$ cat src/rtl/e3_arb2.sv
// rtl/e3_arb2.sv - two-requester round-robin arbiter with hold limit and timeout pulse
module e3_arb2 #(
    parameter int CW       = 4,
    parameter int HOLD_MAX = 8
) (
    input  logic       clk,
    input  logic       rst,
    input  logic       en,
    input  logic [1:0] req,
    input  logic       done,
    output logic [1:0] gnt,
    output logic       busy,
    output logic       to_pulse,
    output logic       last
);

    typedef enum logic [1:0] {
        IDLE = 2'd0,
        G0   = 2'd1,
        G1   = 2'd2
    } state_t;

    // Counter value on the final cycle a grant may be held.
    localparam logic [CW-1:0] CNT_LAST = CW'(HOLD_MAX - 1);

    state_t        state;
    logic [CW-1:0] cnt;

    state_t        nxt_state;
    logic [CW-1:0] nxt_cnt;
    logic          nxt_pulse;
    logic          nxt_last;

    logic          own_req;
    logic          oth_req;
    logic          timeout;
    logic          release_now;
    logic          pick;

    // Decide the next owner, hold count and timeout pulse from the current grant and inputs.
    always_comb begin
        nxt_state   = state;
        nxt_cnt     = cnt;
        nxt_pulse   = 1'b0;
        nxt_last    = last;
        own_req     = (state == G1) ? req[1] : req[0];
        oth_req     = (state == G1) ? req[0] : req[1];
        timeout     = (cnt == CNT_LAST);
        release_now = !en || !own_req || done || timeout;
        // On a tie the requester that was not served most recently wins.
        pick        = (req == 2'b11) ? ~last : req[1];

        case (state)
            IDLE: begin
                if (en && (req != 2'b00)) begin
                    nxt_state = pick ? G1 : G0;
                    nxt_last  = pick;
                    nxt_cnt   = '0;
                end
            end
            G0, G1: begin
                if (release_now) begin
                    // Only a pure timeout (no earlier release reason) raises the pulse.
                    nxt_pulse = en && own_req && !done && timeout;
                    nxt_cnt   = '0;
                    if (en && oth_req) begin
                        nxt_state = (state == G1) ? G0 : G1;
                        nxt_last  = (state == G0);
                    end else begin
                        nxt_state = IDLE;
                    end
                end else begin
                    nxt_cnt = cnt + 1'b1;
                end
            end
            default: begin
                nxt_state = IDLE;
                nxt_cnt   = '0;
            end
        endcase
    end

    // State register with grant outputs decoded from the next state so they are registered.
    always_ff @(posedge clk) begin
        if (rst) begin
            state    <= IDLE;
            cnt      <= '0;
            gnt      <= 2'b00;
            busy     <= 1'b0;
            to_pulse <= 1'b0;
            last     <= 1'b1;
        end else begin
            state    <= nxt_state;
            cnt      <= nxt_cnt;
            gnt      <= {nxt_state == G1, nxt_state == G0};
            busy     <= (nxt_state != IDLE);
            to_pulse <= nxt_pulse;
            last     <= nxt_last;
        end
    end

endmodule

$ cat config.mk
export PLATFORM = ihp-sg13g2
export DESIGN_NAME = e3_arb2
export DESIGN_NICKNAME = d
export VERILOG_FILES = /design/src/rtl/e3_arb2.sv
export SDC_FILE = /design/constraint.sdc
export NUM_CORES = 1
export LEC_CHECK = 0
export BUFFER_PORTS_ARGS = -buffer_cell sg13g2_buf_2
export CORE_AREA = 22 22 85 88
export DETAILED_ROUTE_END_ITERATION = 8
export DIE_AREA = 0 0 107 110
export SLEW_MARGIN = 20
export SYNTH_ARGS = -nofsm -noshare
export SYNTH_HDL_FRONTEND = slang
export SYNTH_SLANG_ARGS = --single-unit
$ cat constraint.sdc
create_clock -name clk -period 1.5 [get_ports clk]
set_input_delay 0.075 -clock clk [delete_from_list [all_inputs] [get_ports clk]]
set_output_delay 0.075 -clock clk [all_outputs]
set_load 0.01 [all_outputs]
==> impl_metrics.toml, run 1 <==
[worst_setup_path]
r2r_slack_ns = 0.49
critical_path_class = "reg2reg"
critPathLaunch = "gnt[1]"
r2r_end = "cnt[1]"
reg2reg_depth = 6
start_kind = "flip-flop"
endpoint_kind = "flip-flop"
crit-reg2reg-launch = "gnt[1]"
critPathMaxFanout = 7
cp-endpoint = "cnt[1]"
worstPathRequired_ns = 1.54
worstPathArrival_ns = 1.06

[pwr]
power.switching_mw = 0.0901
ir_drop_uv = 930
power_leakage_nw = 178
p_clk_share_pct = 19.3
p_int_mw = 0.400
power_switching_share_pct = 18.4
power_frac_comb_pct = 12.4
powerDensity_nw_per_um2 = 402
sequentialPowerShare_pct = 68.4

[timing]
period_needed_ns = 1.01
clock_skew_ns = 0.00852
setup_viol = 0
fmax_ghz = 0.987
worstMarginPinSlew_ns = 0.255
slew_viol_final = 0
timing.final.crit_share_pct = 67.6
relSlewSlack_pct = 89.8
final.setup.tns_ns = 0
rsz0062_at_grt = "false"
hold_viol = 0
fanout_violations = 0

[die]
io_pins = 11
die-area_um2 = 11800
nWellTaps = 0
die_w_um = 107
row_count = 17
die_y_um = 110
core_um2 = 4040
initial_core_util_pct = 25.4

[finish]
layout-drive-gt1-share_pct = 19.1
syn_to_final_growth_pct = 18.9
design_area_um2 = 1220
fin_cells = 94
finalNetCount = 101
nFillCells = 291
diodes = 0

[clock_tree]
cts_hold_buf = 0
root_buffer = "buf_2"
cts_buffer_depth = 2
postCtsSetupRepairBufs = 0
clock_latency_ns = 0.16
post_cts_resized = 0
cts_buffers = 3
cts_tree = "done"
clkTransAtPathRegs_ns = 0.06
cts_htree_levels = 1
cts.sinks = 9

[logic_synthesis]
yosysMostFrequentCell = "dfrbpq_1"
synth.area.top_cells = "dfrbpq_1 43%, a21oi_1 6.2%, nor2b_1 5.3%, nand3b_1 5.0%, o21ai_1 4.4%"
syn_area_um2 = 1030
synth.cells.most_frequent = "9 x dfrbpq_1, 7 x a21oi_1, 6 x nand2_1, 6 x nor2b_1"
synth-seq-cells = 9
yosysWarnings = 1
synth_top_cell_area_share_pct = 43.0
synthFlopType = "dfrbpq_1"
yosys.area.top_type = "dfrbpq_1"
avgSynthCellArea_um2 = 14.6
syn_inst = 70
ys_types = 22
synth_seq_area_share_pct = 43.0

[routing]
vias_per_cell = 5.35
wl_um = 1850
vias = 503
drc = 0
first_iter_violations = 41
first_pass_iters = 4
post_drt_wl_per_cell_um = 19.6
antenna_left = 0

[outcome]
status = "finished clean"

[grt]
antenna_found_initial = 0
grt_pass1_wl_um = 2900
grt_max_degree = 9
first_global_vias = 514
grt_usage_pct = 2.32
grt.overflow.total = 0

[job]
maxCapViolations = 0

[placed_design]
io_buffers = 10
gp_congestion = 0.468
placed_area_um2 = 1190
dp.cells = 90
dp_hpwl_um = 1560

[min_path]
hp-class = "in2reg"
==> critical path: stages, from the launching register on <==
cell and delay [ns]:
dfrbpq_1 0.22, buf_1 0.15, nand3b_1 0.12, a21oi_2 0.12, nor2b_1 0.15, o21ai_1 0.07, a21oi_1 0.08
==> worst min-delay path by stage <==
| stage | start | slack, ns | endpoint | depth (start not counted) |
|---|---|---|---|---|
| 2_1_floorplan | rst | 0.24 | cnt[1] | 2 |
| 3_3_place_gp | cnt[3] | 0.29 | cnt[3] | 2 |
| 3_5_place_dp | cnt[3] | 0.29 | cnt[3] | 2 |
| 4_1_cts | rst | 0.17 | gnt[1] | 3 |
| 5_1_grt | rst | 0.17 | gnt[1] | 3 |
| 6_report | rst | 0.17 | gnt[1] | 3 |
==> power groups by stage <==
stage               registers, mW  logic, mW  clock network [mW]
floorplan                   0.343     0.0361                   0
global placement            0.340     0.0603                   0
detailed placement          0.341     0.0612                   0
CTS                         0.335     0.0614              0.0987
global route                0.335     0.0687               0.107
finish                      0.335     0.0606              0.0945
==> metrics by stage <==
step	util (%)	hold slack (ns)	total power, mW	worst slack [ns]
floorplan	-	0.239	0.379	0.505
global placement	29.4	0.286	0.401	0.496
detailed placement	29.4	0.289	0.402	0.480
CTS	30.2	0.168	0.495	0.469
global route	30.2	0.173	0.511	0.357
finish	30.2	0.172	0.490	0.486
==> final cells by class <==
class | instances | area, µm² | share of cell area (%)
Multi-Input combinational cell | 54 | 541 | 44.3
Inverter | 5 | 27.2 | 2.23
Clock buffer | 3 | 27.2 | 2.23
Sequential cell | 9 | 441 | 36.2
Tie cell | 9 | 65.3 | 5.36
Clock inverter | 1 | 5.44 | 0.446
Timing Repair Buffer | 13 | 112 | 9.23
==> routing by layer <==
metal	track usage, %	wire length, µm	vias to the layer above
Metal1	-	-	283
Metal3	3.66	834	6
Metal2	5.84	993	214
Metal5	0	0	-
Metal4	0	18	0
==> cells in the final DEF, fill, tap and decap left out <==
cell       n
a22oi_1    2
nor3_1     4
nand2_1    6
and2_1     4
mux2_2     1
buf_2     13
tiehi      9
or4_2      1
o21ai_1    5
or2_1      1
dfrbpq_1   9
nor2_1     4
xor2_1     1
a21oi_1    7
a21oi_2    2
nand2b_2   1
nand4_1    1
nand2b_1   3
nor2b_1    6
nand3b_1   4
inv_1      6
buf_1      3
mux2_1     1
==> registers in the layout, summed over array words and instances (netlist names) <==
signal and cells:
cnt 4, gnt 2, to_pulse 1, busy 1, last 1
==> cell families (layout without fill, tap and decap cells) <==
kind of cell	Yosys count	after routing	share of synthesized area, %
AOI/OAI and AO/OA	16	16	15.6
xor gates and xnor gates	1	1	1.42
buffers and inverters	6	22	3.54
DFF	9	9	43.0
muxes	2	2	3.72
other	1	9	0.708
and+or+nand+nor	35	35	32.0
No activity file was read; power rests on OpenSTA's default activity.
==> run 2: changes to the inputs <==
clock period = 1 ns   (was 1.5 ns; I/O delays follow)
==> run 2 against run 1 <==
Global-route usage about the same; sequential share of layout area decreased by 0.95 points; final cell count increased by 4.3%; setup slack got worse by 0.46 ns; clock skew increased by 0.00085 ns; utilization increased by 0.94 points; die area unchanged; first-iteration DRC count decreased by 9.8%; clock power increased by 51%; combinational power increased by 55%; fmax increased by 4.0%; wire length decreased by 4.8%.
==> impl_metrics.toml, run 2 (synthesized netlist as in run 1, its figures left out) <==
[timing]
setup_viol = 0
rsz0062_at_grt = "true"
timing.final.crit_share_pct = 97.4
worst_slack_ns = 0.0255
worstMarginPinSlew_ns = 0.168
clock_skew_ns = 0.00937
relSlewSlack_pct = 93.3
fanout_violations = 0
hold_viol = 0
period_needed_ns = 0.974
slew_viol_final = 0
fmax_ghz = 1.03
whs_ns = 0.155

[clock_tree]
root_buffer = "buf_2"
cts_tree = "done"
clock_latency_ns = 0.16
cts_buffer_depth = 2
cts_htree_levels = 1
clkTransAtPathRegs_ns = 0.05
cts_hold_buf = 0
cts.sinks = 9
cts_buffers = 3

[die]
row_count = 17
core_um2 = 4040
die-area_um2 = 11800
io_pins = 11
die_y_um = 110
nWellTaps = 0
initial_core_util_pct = 25.4
die_w_um = 107

[worst_setup_path]
critPathSlowestCell = "mux2_2"
reg2reg_depth = 5
worstPathArrival_ns = 1.01
crit_chain = "nand2b_2 -> and2_1 -> o21ai_1 -> mux2_2 -> nand3b_1"
critPathMaxFanout = 3
critical_path_class = "reg2reg"
endpoint_kind = "flip-flop"
r2r_slack_ns = 0.03
crit-reg2reg-launch = "gnt[0]"
r2r_end = "busy"
worstPathRequired_ns = 1.04
start_kind = "flip-flop"
cp_slowest_stage_delay_ns = 0.22

[routing]
drc = 0
metal3_length_um = 817
antenna_left = 0
first_iter_violations = 37
wl_um = 1760
vias = 495
first_pass_iters = 4
wl_metal4_um = 9
post_drt_wl_per_cell_um = 17.9
wl_metal2_um = 933
vias_per_cell = 5.05

[pwr]
powerDensity_nw_per_um2 = 589
ir_drop_uv = 1690
power_leakage_nw = 174

[finish]
nFillCells = 295
regMostFlops = "cnt"
largest_register_ffs = 4
largest_registers = "cnt: 4 flops, gnt: 2 flops"
fin_cells = 98
design_area_um2 = 1260
finalNetCount = 105
layout-drive-gt1-share_pct = 23.5
multiInputGateArea_um2 = 543
utilization_pct = 31.1
layout_commonest_cell = "buf_2"
layout.area.seq_um2 = 443
layout.cells.most_common_list = "16 x buf_2, 9 x tiehi, 8 x dfrbpq_1"
diodes = 0
syn_to_final_growth_pct = 22.7

[placed_design]
dp.cells = 94
dp_slack_ns = 0.0291
placed_area_um2 = 1220
gp_congestion = 0.467
io_buffers = 10
dp_hpwl_um = 1440

[grt]
grt_max_degree = 9
grt.overflow.total = 0
first_global_vias = 528
grt_usage_pct = 2.30
antenna_found_initial = 0
grt_pass1_wl_um = 2890

[job]
maxCapViolations = 0

[min_path]
worstHoldStart = "rst"
min_delay_path_depth = 3
hp-class = "in2reg"
hold_end = "gnt[1]"

[outcome]
status = "finished clean"
## run 2: changes by cell type in the layout (fill, tap and decap cells not counted), sizes merged
cell	delta
buf	+4
## run 2: where the power goes
part | total, mW | internal, mW | switching, mW
Sequential | 0.504 | 0.497 | 0.00670
Combinational | 0.0939 | 0.0444 | 0.0494
Clock | 0.143 | 0.0626 | 0.0799
## run 2: what timing repair did
item / 4_1_cts / 5_1_grt
endpoints found under the setup margin: 0 / 5
resized for setup: 0 / 3
setup buffers: 0 / 0
## run 2: area by class of cell
type	count	share of cell area, %
multi-input cells	54	43.1
inverters	5	2.16
tie cells	9	5.19
clock buffers	3	2.16
clock inverters	1	0.433
repair buffers	17	11.7
flip-flops and latches	9	35.2
## run 2: worst max-delay path by stage
stage	start	end	slack [ns]	cells past startpoint
global placement	gnt[1]	busy	0.06	5
CTS	gnt[1]	busy	0.01	5
detailed placement	gnt[1]	busy	0.03	5
global route	gnt[0]	busy	-0.04	5
finish	gnt[0]	busy	0.03	5
floorplan	gnt[0]	busy	0.005	5
## run 2: layer usage
| layer | vias to the layer above | part of all wire, % | track usage (%) |
|---|---|---|---|
| Metal5 | - | 0 | 0 |
| Metal4 | 0 | 0.51 | 0 |
| Metal3 | 2 | 46 | 4.01 |
| Metal2 | 203 | 53 | 5.31 |
| Metal1 | 290 | - | - |
## run 2: metrics by stage
stage                     TNS (ns)  power (mW)
after floorplan                  0       0.569
after global placement           0       0.605
after detailed placement         0       0.605
after CTS                        0       0.745
after global routing       -0.0427       0.773
final                            0       0.740
## run 2: worst max-delay path, delay by kind of cell, from the launching register on
kind,cells,cell delay [ns]
flip-flops,1,0.18
AND/OR/NAND/NOR,3,0.28
AO/OA/AOI/OAI,1,0.16
multiplexers,1,0.22
==> run 3: changes to the inputs <==
CORE_AREA = 20 20 83 86   (was 22 22 85 88)
DIE_AREA = 0 0 103 106   (was 0 0 107 110)
==> run 3 against run 2 <==
Final area grew 2.5%; final cell count increased by 1.0%; wire length increased by 12%; largest cell class unchanged; sequential share of layout area decreased by 0.84 points; highest routed layer unchanged; first-iteration DRC count down 8.1%.
==> impl_metrics.toml, run 3 (synthesized netlist as in run 1, its figures left out) <==
[pwr]
p_int_mw = 0.606
p_clk_share_pct = 19.6
power_switching_share_pct = 19.1
power_leakage_nw = 157
ir_drop_uv = 2680
sequentialPowerShare_pct = 67.1
power_frac_comb_pct = 13.3
powerDensity_nw_per_um2 = 582
power.switching_mw = 0.143

[die]
nWellTaps = 0
die_y_um = 106
die-area_um2 = 10900
initial_core_util_pct = 27.2
core_um2 = 3770
row_count = 16
die_w_um = 103
io_pins = 11

[timing]
fmax_ghz = 1.02
fanout_violations = 0
final.setup.tns_ns = 0
rsz0062_at_grt = "true"
setup_viol = 0
relSlewSlack_pct = 89.2
hold_viol = 0
clock_skew_ns = 0.00553
slew_viol_final = 0
timing.final.crit_share_pct = 97.8
worstMarginPinSlew_ns = 0.270
whs_ns = 0.140
period_needed_ns = 0.978

[finish]
layout.cells.most_common_list = "15 x buf_2, 9 x tiehi, 8 x dfrbpq_1"
largest_register_ffs = 4
layout_commonest_cell = "buf_2"
multiInputGateArea_um2 = 561
diodes = 0
finalNetCount = 106
regMostFlops = "cnt"
layout-drive-gt1-share_pct = 27.3
nFillCells = 263
syn_to_final_growth_pct = 25.7
layout.area.seq_um2 = 443
largest_registers = "cnt: 4 flops, gnt: 2 flops"

[worst_setup_path]
worstPathRequired_ns = 1.05
crit_chain = "nand2b_2 -> and2_1 -> o21ai_1 -> mux2_2 -> nand3b_1"
r2r_end = "busy"
worstPathArrival_ns = 1.03
critPathSlowestCell = "mux2_2"
cp-endpoint = "busy"
start_kind = "flip-flop"
r2r_slack_ns = 0.02
critPathLaunch = "gnt[0]"
endpoint_kind = "flip-flop"
crit-reg2reg-launch = "gnt[0]"
critical_path_class = "reg2reg"
reg2reg_depth = 5
critPathMaxFanout = 3
cp_slowest_stage_delay_ns = 0.22

[clock_tree]
cts_buffers = 3
cts_hold_buf = 0
root_buffer = "buf_2"
clock_latency_ns = 0.17
cts_tree = "done"
cts_buffer_depth = 2
cts_htree_levels = 1
clkTransAtPathRegs_ns = 0.06
cts.sinks = 9

[grt]
grt_util_metal4_pct = 0
grt_usage_pct = 2.70
grt_use_metal3_pct = 4.02
grt_busiest_layer = "Metal2"
metal2_usage_pct = 7.26
grt_max_degree = 9
grt.overflow.total = 0
grt_pass1_wl_um = 3100
antenna_found_initial = 0
first_global_vias = 534

[outcome]
status = "finished clean"

[routing]
vias = 545
post_drt_wl_per_cell_um = 19.9
antenna_left = 0
wl_um = 1970
first_iter_violations = 34
vias_per_cell = 5.51
first_pass_iters = 4
drc = 0

[placed_design]
gp_congestion = 0.487
dp_hpwl_um = 1510
io_buffers = 10

[job]
maxCapViolations = 0

[min_path]
hp-class = "in2reg"
run 3: cell types whose count changed in the layout (fill, tap and decap cells not counted):
cell     before  now
nor2b_1       6    3
buf_4         0    1
nor2b_2       0    3
nor3_1        4    3
buf_2        16   15
buf_1         4    5
nor3_2        0    1
run 3: final cells by class:
type | count | share of cell area, %
timing repair buffer | 18 | 12.4
clock buffer | 3 | 2.11
inverter | 5 | 2.11
sequential | 9 | 34.4
tie | 9 | 5.07
clock inverter | 1 | 0.423
multi-input combinational | 54 | 43.5
run 3: metrics by stage:
step	util [%]	setup slack, ns	std cells	cell area (µm²)	total power [mW]
floorplan	-	0.00475	78	1080	0.569
global placement	32.1	0.0535	93	1210	0.604
detailed placement	32.1	0.0375	93	1210	0.604
CTS	33.0	0.0187	97	1240	0.751
global route	34.1	-0.0499	99	1290	0.787
finish	34.1	0.0223	99	1290	0.749
run 3: critical path, delay by kind of cell, from the launching register on:
kind	cells	cell delay, ns
multiplexers	1	0.22
AND/OR/NAND/NOR	3	0.30
flip-flops	1	0.19
AO/OA/AOI/OAI	1	0.16
run 3: worst min-delay path by stage:
stage / start / end / slack [ns] / depth (start not counted)
2_1_floorplan: rst / cnt[1] / 0.21 / 2
3_3_place_gp: cnt[3] / cnt[3] / 0.28 / 2
3_5_place_dp: to_pulse / to_pulse / 0.28 / 1
4_1_cts: rst / gnt[1] / 0.13 / 3
5_1_grt: rst / gnt[1] / 0.13 / 3
6_report: rst / gnt[1] / 0.14 / 3
run 3: per-layer routing:
layer / vias to the layer above / wire length (µm)
Metal3: 9 / 846
Metal5: - / 0
Metal2: 243 / 1060
Metal4: 0 / 55
Metal1: 293 / -
run 3: what timing repair did:
action	CTS	global route
setup endpoints to repair	0	6
resized for setup	0	8
setup buffers	0	2
run 3: power by group through the flow:
stage	Sequential (mW)	Clock, mW	Combinational (mW)
2_1_floorplan	0.514	0	0.0542
4_1_cts	0.502	0.155	0.0944
3_5_place_dp	0.510	0	0.0941
3_3_place_gp	0.510	0	0.0936
6_report	0.503	0.147	0.0994
5_1_grt	0.503	0.174	0.110
